### src/rtl/g2_readout_pkg.sv
// Shared types and helpers for the g2 histogram readout block.
// The frame length helper is shared so that every user agrees on frame size.
package g2_readout_pkg;

    typedef enum logic [2:0] {
        IDLE,
        TRIG,
        HDR,
        BIN,
        CKS
    } state_e;

    localparam logic [7:0] SYNC0_DEF = 8'hA5;
    localparam logic [7:0] SYNC1_DEF = 8'h5A;

    // Total bytes in one frame: two sync bytes, two count bytes, all bin bytes, optional checksum.
    function automatic int frame_len(input int nbins, input int binW, input bit cks);
        return 4 + nbins * (binW / 8) + (cks ? 1 : 0);
    endfunction

endpackage

### src/rtl/g2_byte_ser.sv
// Word-to-byte serializer: holds one BIN_W-bit word and shifts it out LSB first.
// The output byte is the low byte of the word register, so oD/oV are registered.
// iR reasserts in the cycle the last byte is taken, so back-to-back words leave no gap.
module g2_byte_ser #(
    parameter int BIN_W = 32
) (
    input  logic             clk,
    input  logic             RST,
    input  logic [BIN_W-1:0] iDat,
    input  logic             iV,
    output logic             iR,
    output logic [7:0]       oD,
    output logic             oV,
    input  logic             oR,
    output logic             oLast
);

    localparam int NB = BIN_W / 8;
    localparam int IW = $clog2(NB + 1);

    logic [BIN_W-1:0] word_q;
    logic [IW-1:0]    left_q;
    logic             byteTake;

    assign oV       = (left_q != '0);
    assign oD       = word_q[7:0];
    assign oLast    = (left_q == IW'(1));
    assign byteTake = oV && oR;
    assign iR       = !oV || (byteTake && oLast);

    // Load a new word when allowed, otherwise shift one byte out per accepted transfer.
    always_ff @(posedge clk or negedge RST) begin
        if (!RST) begin
            word_q <= '0;
            left_q <= '0;
        end else if (iV && iR) begin
            word_q <= iDat;
            left_q <= IW'(NB);
        end else if (byteTake) begin
            word_q <= word_q >> 8;
            left_q <= left_q - 1'b1;
        end
    end

endmodule

### src/rtl/g2_readout.sv
// Host-side reader for the g2 calculator histogram dump.
// Triggers the calculator via g2Rst, then frames the NBINS words as:
// SYNC0, SYNC1, count LSB, count MSB, bin bytes LSB first, optional checksum.
// Optional feature macro: G2_READOUT_CKSUM_EN adds the trailing checksum byte.
module g2_readout
    import g2_readout_pkg::*;
#(
    parameter int         NBINS    = 1024,
    parameter int         BIN_W    = 32,
    parameter int         TRIG_LEN = 2,
    parameter logic [7:0] SYNC0    = SYNC0_DEF,
    parameter logic [7:0] SYNC1    = SYNC1_DEF
) (
    input  logic             clk,
    input  logic             RST,
    input  logic             start,
    output logic             busy,
    output logic             done,
    output logic             g2Rst,
    input  logic [BIN_W-1:0] g2Dat,
    input  logic             g2V,
    output logic             g2R,
    output logic [7:0]       oD,
    output logic             oV,
    input  logic             oR
);

    localparam int          CW    = $clog2(NBINS + 1);
    localparam int          TW    = (TRIG_LEN > 1) ? $clog2(TRIG_LEN) : 1;
    localparam logic [15:0] CNT16 = 16'(NBINS);

    state_e        state_q;
    logic          busy_q;
    logic          done_q;
    logic          g2Rst_q;
    logic [7:0]    ctlD_q;
    logic          ctlV_q;
    logic [1:0]    hdrIdx_q;
    logic [TW-1:0] trigCnt_q;
    logic [CW-1:0] binCnt_q;

    logic          serIV;
    logic          serIR;
    logic [7:0]    serD;
    logic          serV;
    logic          serLast;
    logic          ctlTake;
    logic          serTake;
    logic          binsLeft;
    logic          hdrEnd;
    logic          winOpen;
    logic          frameEnd;

`ifdef G2_READOUT_CKSUM_EN
    logic [7:0]    sum_q;
    logic [7:0]    cksByte_d;

    assign cksByte_d = 8'd0 - (sum_q + serD);
`endif

    assign ctlTake  = ctlV_q && oR;
    assign serTake  = serV && oR;
    assign binsLeft = (binCnt_q < CW'(NBINS));
    assign hdrEnd   = (state_q == HDR) && (hdrIdx_q == 2'd3) && ctlTake;
    assign winOpen  = binsLeft && ((state_q == BIN) || hdrEnd);
    assign g2R      = winOpen && serIR;
    assign serIV    = g2V && winOpen;
    assign frameEnd = (state_q == BIN) && !binsLeft && serTake && serLast;

    assign oV    = ctlV_q || serV;
    assign oD    = ctlV_q ? ctlD_q : serD;
    assign busy  = busy_q;
    assign done  = done_q;
    assign g2Rst = g2Rst_q;

    g2_byte_ser #(
        .BIN_W (BIN_W)
    ) u_ser (
        .clk   (clk),
        .RST   (RST),
        .iDat  (g2Dat),
        .iV    (serIV),
        .iR    (serIR),
        .oD    (serD),
        .oV    (serV),
        .oR    (oR),
        .oLast (serLast)
    );

    // Frame sequencer: trigger pulse, header bytes, bin drain and optional checksum.
    always_ff @(posedge clk or negedge RST) begin
        if (!RST) begin
            state_q   <= IDLE;
            busy_q    <= 1'b0;
            done_q    <= 1'b0;
            g2Rst_q   <= 1'b1;
            ctlD_q    <= '0;
            ctlV_q    <= 1'b0;
            hdrIdx_q  <= '0;
            trigCnt_q <= '0;
            binCnt_q  <= '0;
`ifdef G2_READOUT_CKSUM_EN
            sum_q     <= '0;
`endif
        end else begin
            done_q <= 1'b0;
            if (g2V && g2R) begin
                binCnt_q <= binCnt_q + 1'b1;
            end
`ifdef G2_READOUT_CKSUM_EN
            if (serTake) begin
                sum_q <= sum_q + serD;
            end
`endif
            case (state_q)
                IDLE: begin
                    if (start) begin
                        state_q   <= TRIG;
                        busy_q    <= 1'b1;
                        g2Rst_q   <= 1'b0;
                        trigCnt_q <= '0;
                        binCnt_q  <= '0;
                        hdrIdx_q  <= '0;
`ifdef G2_READOUT_CKSUM_EN
                        sum_q     <= '0;
`endif
                    end
                end
                TRIG: begin
                    if (trigCnt_q == TW'(TRIG_LEN - 1)) begin
                        g2Rst_q  <= 1'b1;
                        state_q  <= HDR;
                        ctlD_q   <= SYNC0;
                        ctlV_q   <= 1'b1;
                        hdrIdx_q <= '0;
                    end else begin
                        trigCnt_q <= trigCnt_q + 1'b1;
                    end
                end
                HDR: begin
                    if (ctlTake) begin
                        hdrIdx_q <= hdrIdx_q + 1'b1;
`ifdef G2_READOUT_CKSUM_EN
                        if (hdrIdx_q[1]) begin
                            sum_q <= sum_q + ctlD_q;
                        end
`endif
                        case (hdrIdx_q)
                            2'd0:    ctlD_q <= SYNC1;
                            2'd1:    ctlD_q <= CNT16[7:0];
                            2'd2:    ctlD_q <= CNT16[15:8];
                            default: begin
                                ctlV_q  <= 1'b0;
                                state_q <= BIN;
                            end
                        endcase
                    end
                end
                BIN: begin
                    if (frameEnd) begin
`ifdef G2_READOUT_CKSUM_EN
                        state_q <= CKS;
                        ctlD_q  <= cksByte_d;
                        ctlV_q  <= 1'b1;
`else
                        state_q <= IDLE;
                        busy_q  <= 1'b0;
                        done_q  <= 1'b1;
`endif
                    end
                end
`ifdef G2_READOUT_CKSUM_EN
                CKS: begin
                    if (ctlTake) begin
                        ctlV_q  <= 1'b0;
                        state_q <= IDLE;
                        busy_q  <= 1'b0;
                        done_q  <= 1'b1;
                    end
                end
`endif
                default: begin
                    state_q <= IDLE;
                end
            endcase
        end
    end

endmodule

### config.mk
export PLATFORM = ihp-sg13g2
export DESIGN_NAME = g2_readout
export DESIGN_NICKNAME = d
export VERILOG_FILES = /design/src/rtl/g2_readout_pkg.sv /design/src/rtl/g2_byte_ser.sv /design/src/rtl/g2_readout.sv
export SDC_FILE = /design/constraint.sdc
export NUM_CORES = 1
export LEC_CHECK = 0
export CORE_ASPECT_RATIO = 0.9
export CORE_MARGIN = 25
export CORE_UTILIZATION = 40
export CTS_CLUSTER_SIZE = 4
export DETAILED_ROUTE_END_ITERATION = 10
export DONT_BUFFER_PORTS = 1
export PLACE_DENSITY = 0.63
export SETUP_SLACK_MARGIN = 0.1
export SLEW_MARGIN = 30
export SYNTH_ARGS = -nofsm -noshare
export SYNTH_HDL_FRONTEND = slang
export SYNTH_SLANG_ARGS = --single-unit
export TNS_END_PERCENT = 5
### constraint.sdc
create_clock -name clk -period 1.4 [get_ports clk]
set_clock_uncertainty 0.1 [all_clocks]
set_input_delay 0.14 -clock clk [delete_from_list [all_inputs] [get_ports clk]]
set_output_delay 0.14 -clock clk [all_outputs]
set_load 0.02 [all_outputs]
# Yosys cells after proc, flatten, opt, wreduce, memory -nomap -nowiden
# Cells that the tools add are included.
[word_totals]
reg_bits = 64
output_inout_bits = 13
in_bits = 37
elab_cells = 98
[classes]
n_reduce_logical = 34
eq_ne = 13
n_lt_le_gt_ge = 1
add_sub_neg = 4
mux = 35
[ops]
columns = ["cell", "count"]
rows = [
  ["$mux W32", 2],
  ["$mux W11", 3],
  ["$mux W8", 3],
  ["$pmux W8 S3", 1],
  ["$mux W3", 7],
  ["$pmux W8 S2", 1],
  ["$logic_and A1 B1 Y1", 13],
  ["$pmux W3 S4", 1],
  ["$reduce_and A4 Y1", 3],
  ["$add A11 B1 Y11 const B", 1],
  ["$lt A11 B11 Y1 const B", 1],
  ["$ne A2 B2 Y1 const B", 5],
  ["$mux W1", 9],
  ["$pmux W1 S2", 4],
  ["$reduce_bool A2 Y1", 4],
  ["$eq A3 B1 Y1 const B", 2],
  ["$eq A3 B2 Y1 const B", 2],
  ["$mux W2", 3],
  ["$pmux W2 S3", 1],
  ["$reduce_and A3 Y1", 2],
  ["$reduce_bool A3 Y1", 2],
  ["$reduce_and A5 Y1", 1],
  ["$eq A2 B2 Y1 const B", 2],
  ["$ne A4 B1 Y1 const B", 1],
  ["10 further kinds", 13],
]

# Depth between registers and ports, before layout
# Gate-level depths: netlist of run 1.
[depth]
word_depth = 10
ltp_mapped = 6
ltp_nobuf = 5

# Modules after synthesis
# A second synthesis of run 1 with hierarchy kept.
[unflattened]
cells_unflattened = 293
hier_area_um2 = 5609.7
[modules_own_cells]
columns = ["module", "cells_each", "area_each_um2", "seq_area_each_um2", "instances"]
rows = [
  ["g2_byte_ser", 133, 3198.5, 1714.6, 1],
  ["g2_readout", 160, 2411.2, 1126.7, 1],
]

# Least setup slack after synthesis of run 1
# Ideal clock, no wire load.
[synth_path]
path_type = "register to register"
start = "register state_q[1]"
end = "register u_ser.word_q[7]"
t_required_ps = 1178
path_buffers = 2
path_stages_with_launch = 7
period_less_slack_ps = 1319
arrival_time_ps = 1097
setup_ps = 122
setup_slack_ps = 81
cell_sequence = "dfrbpq_1 buf_8 nor2b_2 nand4_1 nor2_2 buf_8 mux2_1"
[synth_via]
elab_chain_cells = 8
word_cells_on_any_way = 10
classes_between = "eq/ne (2); mux (1); reduce/logical (7)"
[synth_lines]
columns = ["element", "line", "rtl"]
rows = [
  ["start, declared", "g2_readout.sv:32", "state_e state_q;"],
  ["start signal, assigned", "g2_readout.sv:93", "state_q <= IDLE;"],
  ["start signal, assigned", "g2_readout.sv:118", "state_q <= TRIG;"],
  ["start signal, assigned", "g2_readout.sv:132", "state_q <= HDR;"],
  ["$eq A3 B2 Y1", "g2_readout.sv:64", "assign hdrEnd = (state_q == HDR) && (hdrIdx_q == 2'd3) && ctlTake;"],
  ["$logic_and A1 B1 Y1 (2 in series)", "g2_readout.sv:64", ""],
  ["$logic_or A1 B1 Y1 *", "g2_readout.sv:65", "assign winOpen = binsLeft && ((state_q == BIN) || hdrEnd);"],
  ["$logic_and A1 B1 Y1 *", "g2_readout.sv:65", ""],
  ["$logic_and A1 B1 Y1 *", "g2_readout.sv:67", "assign serIV = g2V && winOpen;"],
  ["$logic_and A1 B1 Y1 *", "g2_byte_ser.sv:36", "end else if (iV && iR) begin"],
  ["$mux W32 / $reduce_bool A2 Y1 (equally long branches)", "--", ""],
  ["end signal, assigned", "g2_byte_ser.sv:37", "word_q <= iDat;"],
  ["end signal, assigned", "g2_byte_ser.sv:40", "word_q <= word_q >> 8;"],
  ["end, declared", "g2_byte_ser.sv:21", "logic [BIN_W-1:0] word_q;"],
]
# Every way passes the cells marked *; elsewhere a longest branch is shown, timed or not.
# A chain may end at the register's enable or synchronous reset.

# Final worst setup path of run 1
[layout_path]
start = "register u_ser.left_q[1]"
end = "register u_ser.word_q[25]"
[layout_via]
elab_chain_cells = 6
word_cells_on_any_way = 9
classes_between = "eq/ne (1); mux (1); reduce/logical (7)"
[layout_lines]
columns = ["element", "line", "rtl"]
rows = [
  ["start, declared", "g2_byte_ser.sv:22", "logic [IW-1:0] left_q;"],
  ["start signal, assigned", "g2_byte_ser.sv:38", "left_q <= IW'(NB);"],
  ["start signal, assigned", "g2_byte_ser.sv:41", "left_q <= left_q - 1'b1;"],
  ["$reduce_bool A3 Y1", "g2_byte_ser.sv:25", "assign oV = (left_q != '0);"],
  ["$logic_and A1 B1 Y1", "g2_byte_ser.sv:28", "assign byteTake = oV && oR;"],
  ["$logic_and A1 B1 Y1", "g2_byte_ser.sv:29", "assign iR = !oV || (byteTake && oLast);"],
  ["$logic_or A1 B1 Y1", "g2_byte_ser.sv:29", ""],
  ["$logic_and A1 B1 Y1", "g2_byte_ser.sv:36", ""],
  ["$mux W32 / $reduce_bool A2 Y1 (equally long branches)", "--", ""],
]
# Several ways; a longest one is shown, not always the timed one.

==> key figures, run 1 <==
Timing
  – Fmax achieved: around 760 MHz
  – Setup tns final: 0 ns
  – Final setup margin: 0.0830 ns
  – Post-route minimum period: 1.32 ns
  – RSZ-0062 raised after global routing: yes
  – Worst-Margin Slew: about 0.32 ns
  – Fin crit share: 0.941
  – Worst rel slew slack: 0.873
  – Slew Viols, Final: 0
  – Final setup violating endpoints: 0
  – Max-fanout violation count: 2
  – Worst Hold Slack: 0.0209 ns
  – Final Hold Viols: 0

Clocking
  – Clock-pin slew on the worst setup and hold paths: 0.03 ns
  – Inserted Clock Buffers: 17
  – Clk sink count: between 50 and 60
  – Clock Latency Late Sink: between 0.3 and 0.4 ns
  – Clock tree buffer depth: 2
  – TritonCTS clock tree: done
  – H-tree depth: 4
  – CTS Root Cell: buf_4

Worst setup path
  – WS Path Type: flip-flop to flip-flop
  – CP top delay family: simple AND/OR/NAND/NOR gates
  – Startpoint types: flip-flop
  – Crit path depth: 6
  – Worst reg2reg endpoint: u_ser.word_q[25]
  – Type of element capturing the critical path: flip-flop
  – Slowest CP cell: dfrbpq_1
  – Worst path required time: 1.51 ns
  – Worst reg-to-reg path cell count: 6
  – Reg-to-Reg Start: u_ser.left_q[1]
  – CP bufs+invs: 2
  – Crit path largest cell delay: 0.22 ns
  – Flop-to-flop setup slack: 0.08 ns
  – Crit Path Max Fanout: 8
  – Worst path cell trace: nor2_1 > nand4_1 > nor2_2 > buf_8 > buf_2 > mux2_1
  – Worst path arrival time: between 1 and 1.5 ns

Layout
  – Nets: roughly 400
  – Area growth, synth to finish: 25.0%
  – Ratio of cells with drive above 1 in the final layout: 0.121
  – Post-route cell area: 0.00678 mm2
  – Number of antenna diodes: 0

Run status
  – Failing checks: fanout limit
  – Status: finished, violations left

Yosys
  – YS warnings: 1
  – Sequential cell area fraction in the yosys report: 0.524
  – Synth Cell Area: 0.00543 mm2
  – Top cell type's share of synthesized area: 0.524
  – Distinct cells, synth: 22
  – Syn Inst Count: about 280
  – Most common cell in the netlist: mux2_1
  – Synth top area cells: dfrbpq_1 52%, mux2_1 23%, o21ai_1 3.2%
  – FF+latch count, synth: 58
  – Synth Area per Inst: 19.5 um2
  – Dominant cell type by area after synthesis: dfrbpq_1
  – Most common library cells after synthesis: 68 x mux2_1, 58 x dfrbpq_1, 19 x o21ai_1
  – Ys flop type: dfrbpq_1
  – Syn nets: 315

Route
  – Metal2 Wirelength: about 5500 um
  – Via/cell ratio: 5.84
  – Avg WL per Cell: about 27 um
  – ANT nets after route: 0
  – Via count: around 2100
  – DRC Markers: 0
  – Metal3 Wirelength: 4190 um
  – WL Metal4: 63 um
  – First drt pass iteration count: 4
  – Iter 0 DRT Violations: 115
  – Post-Route WL: 9740 um

Worst hold path
  – Worst Hold Class: input port to flip-flop
  – Worst Hold Endpoint: hdrIdx_q[0]
  – Hold path startpoint: start
  – Worst hold path stage count: 3

Die
  – Die ar.: 0.0277 mm2
  – I/O pins: 50
  – Die H: roughly 160 um
  – Row count: 28
  – Die width: 173 um
  – Initial core utilization: 0.421
  – Tap cells: 0
  – Core Footprint: 0.0129 mm2

Power and ir drop
  – Clk pwr share: 0.230
  – Worst VDD drop: 11.3 mV
  – Overall power: roughly 5900 uW
  – Internal power: 4750 uW
  – Switch share: 0.195
  – Flop pwr share: 0.537
  – Pwr/cell area: 869 mW/mm2
  – LEAKAGE: 0.439 uW
  – Logic pwr share: 0.233
  – Psw: 1150 uW

Global route
  – Pin count of the biggest net entering global routing: 59
  – All-Layer GR Usage: 0.0490
  – Grt total ovfl: 0
  – Initial antenna violation count: 0
  – Vias in the first global route: 2224
  – Global-route wire length before repair: around 15000 um

Placed design
  – IO Port Bufs: 0
  – Hpwl dp: around 6800 um
  – Gp weighted congestion: around 0.47
  – Cell Area, Placed: 0.00558 mm2
  – Pre-CTS setup slack: -0.0568 ns

Job
  – Max-Cap Viols: 0
-- layout by cell type (no fill, tap or decap), drive strengths merged --
cell type,count
a21o,5
a21oi,8
a22oi,1
and2,11
buf,57
dfrbpq,58
dlygate4sd3,38
inv,23
mux2,68
nand2,14
nand2b,5
nand3,4
nand3b,1
nand4,2
nor2,19
nor2b,12
nor3,7
nor4,9
o21ai,19
or3,2
-- cell type report --
type | count | area [um2]
inverters | 17 | 92.5
clock inverters | 6 | 32.7
fillers | 693 | 6120
multi-input cells | 187 | 2340
repair buffers | 78 | 1080
clock buffers | 17 | 392
flip-flops and latches | 58 | 2840
-- what timing repair did --
action	in CTS	in global routing
setup endpoints to repair	27	48
pin swaps	2	3
hold buffers	37	2
setup buffers	3	3
hold endpoints to repair	102	58
gates resized for setup	12	7
-- flip-flops by register name (all words and copies together), names as in the netlist --
register,flops
done,1
u_ser.left_q,3
u_ser.word_q,32
ctlV_q,1
hdrIdx_q,2
binCnt_q,11
busy,1
state_q,2
g2Rst,1
ctlD_q,3
trigCnt_q,1
-- metrics by stage --
stage / std cells / util
final: 363 / 0.526
after global placement: 294 / 0.432
after CTS: 358 / 0.516
after global routing: 363 / 0.526
after floorplan: 278 / -
after detailed placement: 295 / 0.432
-- power by group through the flow --
stage / sequential [uW] / combinational, uW / clock [uW]
after floorplan: 3120 / 1050 / 0
after global placement: 3180 / 1170 / 0
after detailed placement: 3190 / 1200 / 0
after CTS: 3170 / 1310 / 1380
after global routing: 3210 / 1490 / 1480
final: 3170 / 1370 / 1360
-- cell families (layout without fill, tap and decap cells) --
logic type / after synthesis / in the layout / share of synthesized area
flops: 58 / 58 / 0.524
simple gates: 86 / 86 / 0.140
compound gates: 33 / 33 / 0.0588
buf+inv: 33 / 118 / 0.0505
mux: 68 / 68 / 0.227
-- worst max path at each step --
| stage | from | end | slack, ns |
|---|---|---|---|
| floorplan | state_q[1] | u_ser.word_q[7] | 0.11 |
| global placement | state_q[1] | u_ser.word_q[19] | 0.13 |
| detailed placement | u_ser.left_q[1] | u_ser.word_q[13] | -0.06 |
| CTS | hdrIdx_q[1] | g2R | 0.08 |
| global route | u_ser.left_q[1] | u_ser.word_q[25] | 0.002 |
| finish | u_ser.left_q[1] | u_ser.word_q[25] | 0.08 |
-- layer usage --
metal	up-vias	GRT usage	part of all wire
Metal5	-	0	0.0020
Metal2	927	0.123	0.56
Metal1	1171	-	-
Metal4	2	0	0.0065
Metal3	19	0.0773	0.43
-- worst register-to-register path: stages, from the launching register on --
cell	delay, ns
dfrbpq_1	0.22
nor2_1	0.11
nand4_1	0.18
nor2_2	0.14
buf_8	0.11
buf_2	0.14
mux2_1	0.19
(Power assumes the default switching activity.)
==> inputs of run 2 (changes only) <==
- SETUP_SLACK_MARGIN: 0.1 -> 0.02
==> run 2 against run 1 <==
Compared with the run above: the run still ends with fanout limit unresolved; register-to-register slack barely moved; sequential power about the same; sequential share of layout area increased by 0.39 points; critical path type unchanged; fmax up 0.35%; highest routed layer is now Metal4; critical endpoint is now u_ser.word_q[15].
==> key figures, run 2 (same netlist as run 1, synthesis figures left out) <==
Clocking
  – Clock tree buffer depth: 2 (unchanged)
  – Inserted Clock Buffers: 17 (unchanged)
  – Clock Latency Late Sink: 0.33 ns (about the same)
  – CTS Root Cell: buf_4
  – Clock-pin slew on the worst setup and hold paths: 0.03 ns (about the same)
  – TritonCTS clock tree: done
  – Clk sink count: 58 (unchanged)
  – H-tree depth: 4 (unchanged)

Global route
  – Global-route wire length before repair: 15400 um (+2.6%)
  – Grt total ovfl: 0 (unchanged)
  – Vias in the first global route: 2283 (+2.7%)
  – All-Layer GR Usage: 0.0505 (+0.00150)
  – Pin count of the biggest net entering global routing: 59 (unchanged)
  – Initial antenna violation count: 0 (unchanged)

Die
  – Tap cells: 0 (unchanged)
  – Die H: 161 um (unchanged)
  – Core Footprint: 0.0129 mm2 (unchanged)
  – I/O pins: 50 (unchanged)
  – Die width: 173 um (unchanged)
  – Row count: 28 (unchanged)
  – Initial core utilization: 0.421 (unchanged)
  – Die ar.: 0.0277 mm2 (unchanged)

Power and ir drop
  – Internal power: 4750 uW (about the same)
  – Psw: 1180 uW (+2.4%)
  – LEAKAGE: 0.443 uW (+0.96%)
  – Worst VDD drop: 11.6 mV (+2.8%)
  – Flop pwr share: 0.538 (about the same)
  – Logic pwr share: 0.234 (about the same)
  – Pwr/cell area: 882 mW/mm2 (+1.4%)
  – Clk pwr share: 0.228 (-0.002)
  – Overall power: 5920 uW (+0.41%)
  – Switch share: 0.199 (+0.00389)

Layout
  – Max reg flops: 32 (unchanged)
  – Final Non-Filler Cells: 362 (-0.28%)
  – Fin util: 0.521 (-0.00520)
  – Most frequent cells in the layout: 68 x mux2_1, 57 x dfrbpq_1, 37 x dlygate4sd3_1, 23 x inv_1, 23 x buf_1
  – Ratio of cells with drive above 1 in the final layout: 0.110 (-0.0107)
  – Reg with most FFs: u_ser.word_q
  – Area growth, synth to finish: 23.8%
  – Number of antenna diodes: 0 (unchanged)
  – Largest regs: u_ser.word_q (32), binCnt_q (11)
  – Most common cell after layout, fill and taps aside: mux2_1
  – Nets: 395 (-0.25%)

Timing
  – Setup tns final: 0 ns (unchanged)
  – Final setup violating endpoints: 0 (unchanged)
  – Final Hold Viols: 0 (unchanged)
  – Max-fanout violation count: 2 (unchanged)
  – Post-route minimum period: 1.31 ns (-0.00454 ns)
  – Slew Viols, Final: 0 (unchanged)
  – Worst-Margin Slew: 0.317 ns (-0.00113 ns)
  – Worst Hold Slack: 0.0931 ns (+0.0721 ns)
  – Fmax achieved: 762 MHz (+0.35%)
  – RSZ-0062 raised after global routing: no
  – Fin crit share: 0.937 (-0.00324)
  – Worst rel slew slack: 0.874 (about the same)

Route
  – First drt pass iteration count: 4 (unchanged)
  – Metal3 Wirelength: 4560 um (+9.0%)
  – Metal2 Wirelength: 5290 um (-3.3%)
  – Via count: 2212 (+4.4%)
  – Post-Route WL: 9940 um (+2.0%)
  – Via/cell ratio: 6.11 (+4.7%)
  – WL Metal4: 83 um (+32%)
  – Iter 0 DRT Violations: 126 (+9.6%)
  – DRC Markers: 0 (unchanged)
  – ANT nets after route: 0 (unchanged)
  – Avg WL per Cell: 27.5 um (+2.3%)

Worst setup path
  – Crit Path Max Fanout: 8 (unchanged)
  – Worst path arrival time: 1.42 ns (about the same)
  – WS Path Type: flip-flop to flip-flop
  – Type of element capturing the critical path: flip-flop
  – Startpoint types: flip-flop
  – Worst path required time: 1.51 ns (about the same)

Placed design
  – Hpwl dp: 6830 um (+0.54%)
  – Placed Cells incl. Taps: 295 (unchanged)
  – IO Port Bufs: 0 (unchanged)
  – Gp weighted congestion: 0.476 (+0.93%)

Run status
  – Status: finished, violations left
  – Failing checks: fanout limit

Worst hold path
  – Worst Hold Class: input port to flip-flop

Job
  – Max-Cap Viols: 0 (unchanged)
## run 2: critical path, cell delays in order, from the launching register on
cell and delay [ns]:
dfrbpq_1 0.23, nor3_1 0.16, nand2b_1 0.14, buf_8 0.10
buf_2 0.13, mux2_1 0.20, mux2_1 0.14
## run 2: stage by stage
| stage | instance area [um2] | setup slack (ns) |
|---|---|---|
| 5_1_grt | 6720 | 0.0154 |
| 4_1_cts | 6560 | 0.0138 |
| 6_report | 6720 | 0.0876 |
| 2_1_floorplan | 5430 | 0.0809 |
| 3_3_place_gp | 5550 | 0.0937 |
| 3_5_place_dp | 5550 | 0.0914 |
## run 2: metal layers
layer	global-route usage	vias up	part of all wire
Metal4	0	0	0.0084
Metal2	0.122	1016	0.53
Metal3	0.0836	23	0.46
Metal5	0	-	0
Metal1	-	1173	-
## run 2: layout make-up
cell class,instances,area [um2]
multi-input combinational,187,2320
fill,676,6190
clock inverter,6,32.7
inverter,17,92.5
timing repair buffer,77,1030
sequential,58,2840
clock buffer,17,392
## run 2: timing repair
action | 4_1_cts | 5_1_grt
endpoints found under the setup margin | 8 | 40
gates resized for setup | 3 | 7
hold buffers | 36 | 2
hold endpoints to repair | 102 | 58
pin swaps | 0 | 2
setup buffers | 0 | 6
## run 2: power by group through the flow
stage,clock (uW),sequential [uW],combinational [uW]
after floorplan,0,3120,1050
after global placement,0,3200,1190
after detailed placement,0,3210,1210
after CTS,1380,3190,1290
after global routing,1470,3240,1500
final,1350,3190,1380
## run 2: path summary, 6_finish.rpt
path / startpoint / endpoint / slack, ns / cells past startpoint
worst max-delay path: u_ser.left_q[1] / u_ser.word_q[15] / 0.09 / 6
worst min-delay path: oR / u_ser.left_q[0] / 0.09 / 3
worst max register to register: u_ser.left_q[1] / u_ser.word_q[15] / 0.09 / 6
worst min register to register: g2Rst / g2Rst / 0.20 / 2
max in group asynchronous: RST / done / 0.77 / 2
min in group asynchronous: RST / u_ser.word_q[17] / 0.40 / 2
==> inputs of run 3 (changes only) <==
--- a/constraint.sdc
+++ b/constraint.sdc
@@ -4,2 +4,2 @@
 set_output_delay 0.14 -clock clk [all_outputs]
-set_load 0.02 [all_outputs]
+set_load 0.005 [all_outputs]
==> run 3 against run 2 <==
Compared with the run above: the flow still finishes with violations (fanout limit); non-clock buffer count fell by 8; register-to-register slack improved by 0.04 ns; sequential share of layout area rose by 0.67 points; sequential power barely moved; hold slack got worse by 0.082 ns; worst setup slack improved by 0.0039 ns; first-iteration DRC count fell by 13%; critical path depth fell by 1; power fell by 1.8%; core utilization fell by 0.84 points; global-route usage barely moved; critical endpoint is now g2R; largest power group unchanged.
==> key figures, run 3 (same netlist as run 1, synthesis figures left out) <==
Clocking
  – CTS Root Cell: buf_4
  – Inserted Clock Buffers: 17 (unchanged)
  – TritonCTS clock tree: done
  – H-tree depth: 4 (unchanged)
  – Clock-pin slew on the worst setup and hold paths: 0.03 ns (about the same)
  – Clk sink count: 58 (unchanged)
  – Setup repair bufs after CTS: 0 (unchanged)
  – Clock Latency Late Sink: 0.33 ns (about the same)
  – Clock tree buffer depth: 2 (unchanged)

Placed design
  – Gp weighted congestion: 0.471 (-1.0%)
  – IO Port Bufs: 0 (unchanged)
  – Hpwl dp: 7140 um (+4.5%)
  – Pre-CTS setup slack: 0.106 ns (+0.0146 ns)

Layout
  – Largest regs: u_ser.word_q (32), binCnt_q (11)
  – Ratio of cells with drive above 1 in the final layout: 0.0989 (-0.0116)
  – Register area: 0.00284 mm2 (about the same)
  – Nets: 387 (-2.0%)
  – Number of antenna diodes: 0 (unchanged)
  – Area used by multi-input combinational logic: 0.00233 mm2 (+0.23%)
  – Fillers: 717 (+6.1%)
  – Max reg flops: 32 (unchanged)
  – Most frequent cells in the layout: 68 x mux2_1, 58 x dfrbpq_1, 36 x dlygate4sd3_1, 23 x inv_1, 21 x buf_1
  – Area growth, synth to finish: 21.8%
  – Most common cell after layout, fill and taps aside: mux2_1
  – Reg with most FFs: u_ser.word_q

Timing
  – Worst-Margin Slew: 0.321 ns (+0.00418 ns)
  – Final Hold Viols: 0 (unchanged)
  – Final setup margin: 0.0915 ns (+0.00394 ns)
  – RSZ-0062 raised after global routing: yes
  – Slew Viols, Final: 0 (unchanged)
  – Worst rel slew slack: 0.872 (-0.00167)
  – Fmax achieved: 764 MHz (+0.30%)
  – Max-fanout violation count: 2 (unchanged)
  – Final setup violating endpoints: 0 (unchanged)
  – Post-route minimum period: 1.31 ns (-0.00394 ns)
  – Fin crit share: 0.935 (-0.00282)
  – Setup tns final: 0 ns (unchanged)

Global route
  – Pin count of the biggest net entering global routing: 59 (unchanged)
  – Grt total ovfl: 0 (unchanged)
  – Vias in the first global route: 2280 (-0.13%)
  – Initial antenna violation count: 0 (unchanged)
  – Global-route wire length before repair: 15300 um (-0.84%)
  – All-Layer GR Usage: 0.0501 (-0.000357)

Die
  – Die width: 173 um (unchanged)
  – Core Footprint: 0.0129 mm2 (unchanged)
  – Die ar.: 0.0277 mm2 (unchanged)
  – Row count: 28 (unchanged)
  – I/O pins: 50 (unchanged)
  – Initial core utilization: 0.421 (unchanged)
  – Tap cells: 0 (unchanged)
  – Die H: 161 um (unchanged)

Route
  – Via count: 2135 (-3.5%)
  – Avg WL per Cell: 27.6 um (+0.62%)
  – First drt pass iteration count: 4 (unchanged)
  – DRC Markers: 0 (unchanged)
  – Via/cell ratio: 6.03 (-1.3%)
  – Iter 0 DRT Violations: 109 (-13%)
  – Post-Route WL: 9780 um (-1.6%)
  – ANT nets after route: 0 (unchanged)

Power and ir drop
  – Logic pwr share: 0.221 (-0.013)
  – Pwr/cell area: 881 mW/mm2 (-0.14%)
  – LEAKAGE: 0.440 uW (-0.77%)
  – Internal power: 4690 uW (-1.3%)
  – Overall power: 5820 uW (-1.8%)
  – Psw: 1130 uW (-3.7%)
  – Switch share: 0.195 (-0.00391)
  – Clk pwr share: 0.233 (+0.005)
  – Worst VDD drop: 12.1 mV (+4.0%)
  – Flop pwr share: 0.546 (+0.008)

Worst setup path
  – Crit Path Max Fanout: 7 (-1)
  – Startpoint types: input port
  – Worst path arrival time: 1.07 ns (-0.35 ns)
  – Worst path required time: 1.16 ns (-0.35 ns)
  – Slowest CP cell: dlygate4sd3_1
  – Type of element capturing the critical path: output port
  – Crit path largest cell delay: 0.42 ns (+0.19 ns)
  – Worst reg-to-reg path cell count: 5 (-1)
  – WS Path Type: input port to output port
  – Flop-to-flop setup slack: 0.13 ns (+0.04 ns)
  – Worst reg2reg endpoint: u_ser.word_q[8]
  – Reg-to-Reg Start: u_ser.left_q[0]
  – Worst path cell trace: dlygate4sd3_1 > nand2b_1 > nand3_1 > buf_1 > nor2_2

Run status
  – Status: finished, violations left
  – Failing checks: fanout limit

Job
  – Max-Cap Viols: 0 (unchanged)

Worst hold path
  – Worst Hold Class: input port to flip-flop
  – Worst hold path stage count: 3 (unchanged)
  – Worst Hold Endpoint: ctlD_q[5]
  – Hold path startpoint: oR
## run 3: changes by cell type in the layout (fill, tap and decap cells not counted)
cell           change
dlygate4sd3_1      -1
nand2b_2           +1
buf_8              -1
buf_4              -4
dfrbpq_1           +1
dfrbpq_2           -1
buf_1              -2
nand2b_1           -1
## run 3: worst max-delay path: cells and delay by family
family	cells	cell delay, ns
and+or+nand+nor	3	0.34
buffers and inverters	2	0.59
## run 3: power by group through the flow
stage / Sequential [uW] / Combinational (uW) / Clock (uW)
2_1_floorplan: 3120 / 1040 / 0
3_3_place_gp: 3190 / 1160 / 0
3_5_place_dp: 3210 / 1180 / 0
4_1_cts: 3190 / 1250 / 1380
5_1_grt: 3230 / 1410 / 1460
6_report: 3180 / 1290 / 1350
## run 3: what timing repair did
item,4_1_cts,5_1_grt
gates resized for setup,1,6
endpoints found under the hold margin,101,58
pin swaps,0,1
hold buffers,35,2
setup endpoints to repair,4,13
## run 3: final cells by class
cell class	instances	area share
Clock buffer	17	0.0593
Clock inverter	6	0.00494
Inverter	17	0.0140
Multi-Input combinational cell	187	0.353
Sequential cell	58	0.430
Timing Repair Buffer	69	0.139
## run 3: per-layer routing
metal / routed length [um] / global-route usage / vias up / share of wire
Metal5: 0 / 0 / - / 0
Metal4: 74 / 0 / 0 / 0.0076
Metal1: - / - / 1162 / -
Metal3: 4400 / 0.0832 / 19 / 0.45
Metal2: 5310 / 0.121 / 954 / 0.54
## run 3: worst max-delay path by stage
stage / from / to / slack (ns)
finish: oR / g2R / 0.09
global route: oR / g2R / 0.006
CTS: hdrIdx_q[1] / g2R / 0.03
detailed placement: u_ser.left_q[0] / u_ser.word_q[7] / 0.11
global placement: u_ser.left_q[1] / u_ser.word_q[17] / 0.14
floorplan: state_q[1] / u_ser.word_q[7] / 0.08
## run 3: metrics by stage
step	std cells	util	hold slack (ns)	cell area (um2)
4_1_cts	352	0.505	-0.175	6520
5_1_grt	354	0.512	0.00720	6610
2_1_floorplan	278	-	0.137	5430
6_report	354	0.512	0.0106	6610
3_3_place_gp	294	0.428	0.169	5520
3_5_place_dp	294	0.428	0.168	5520
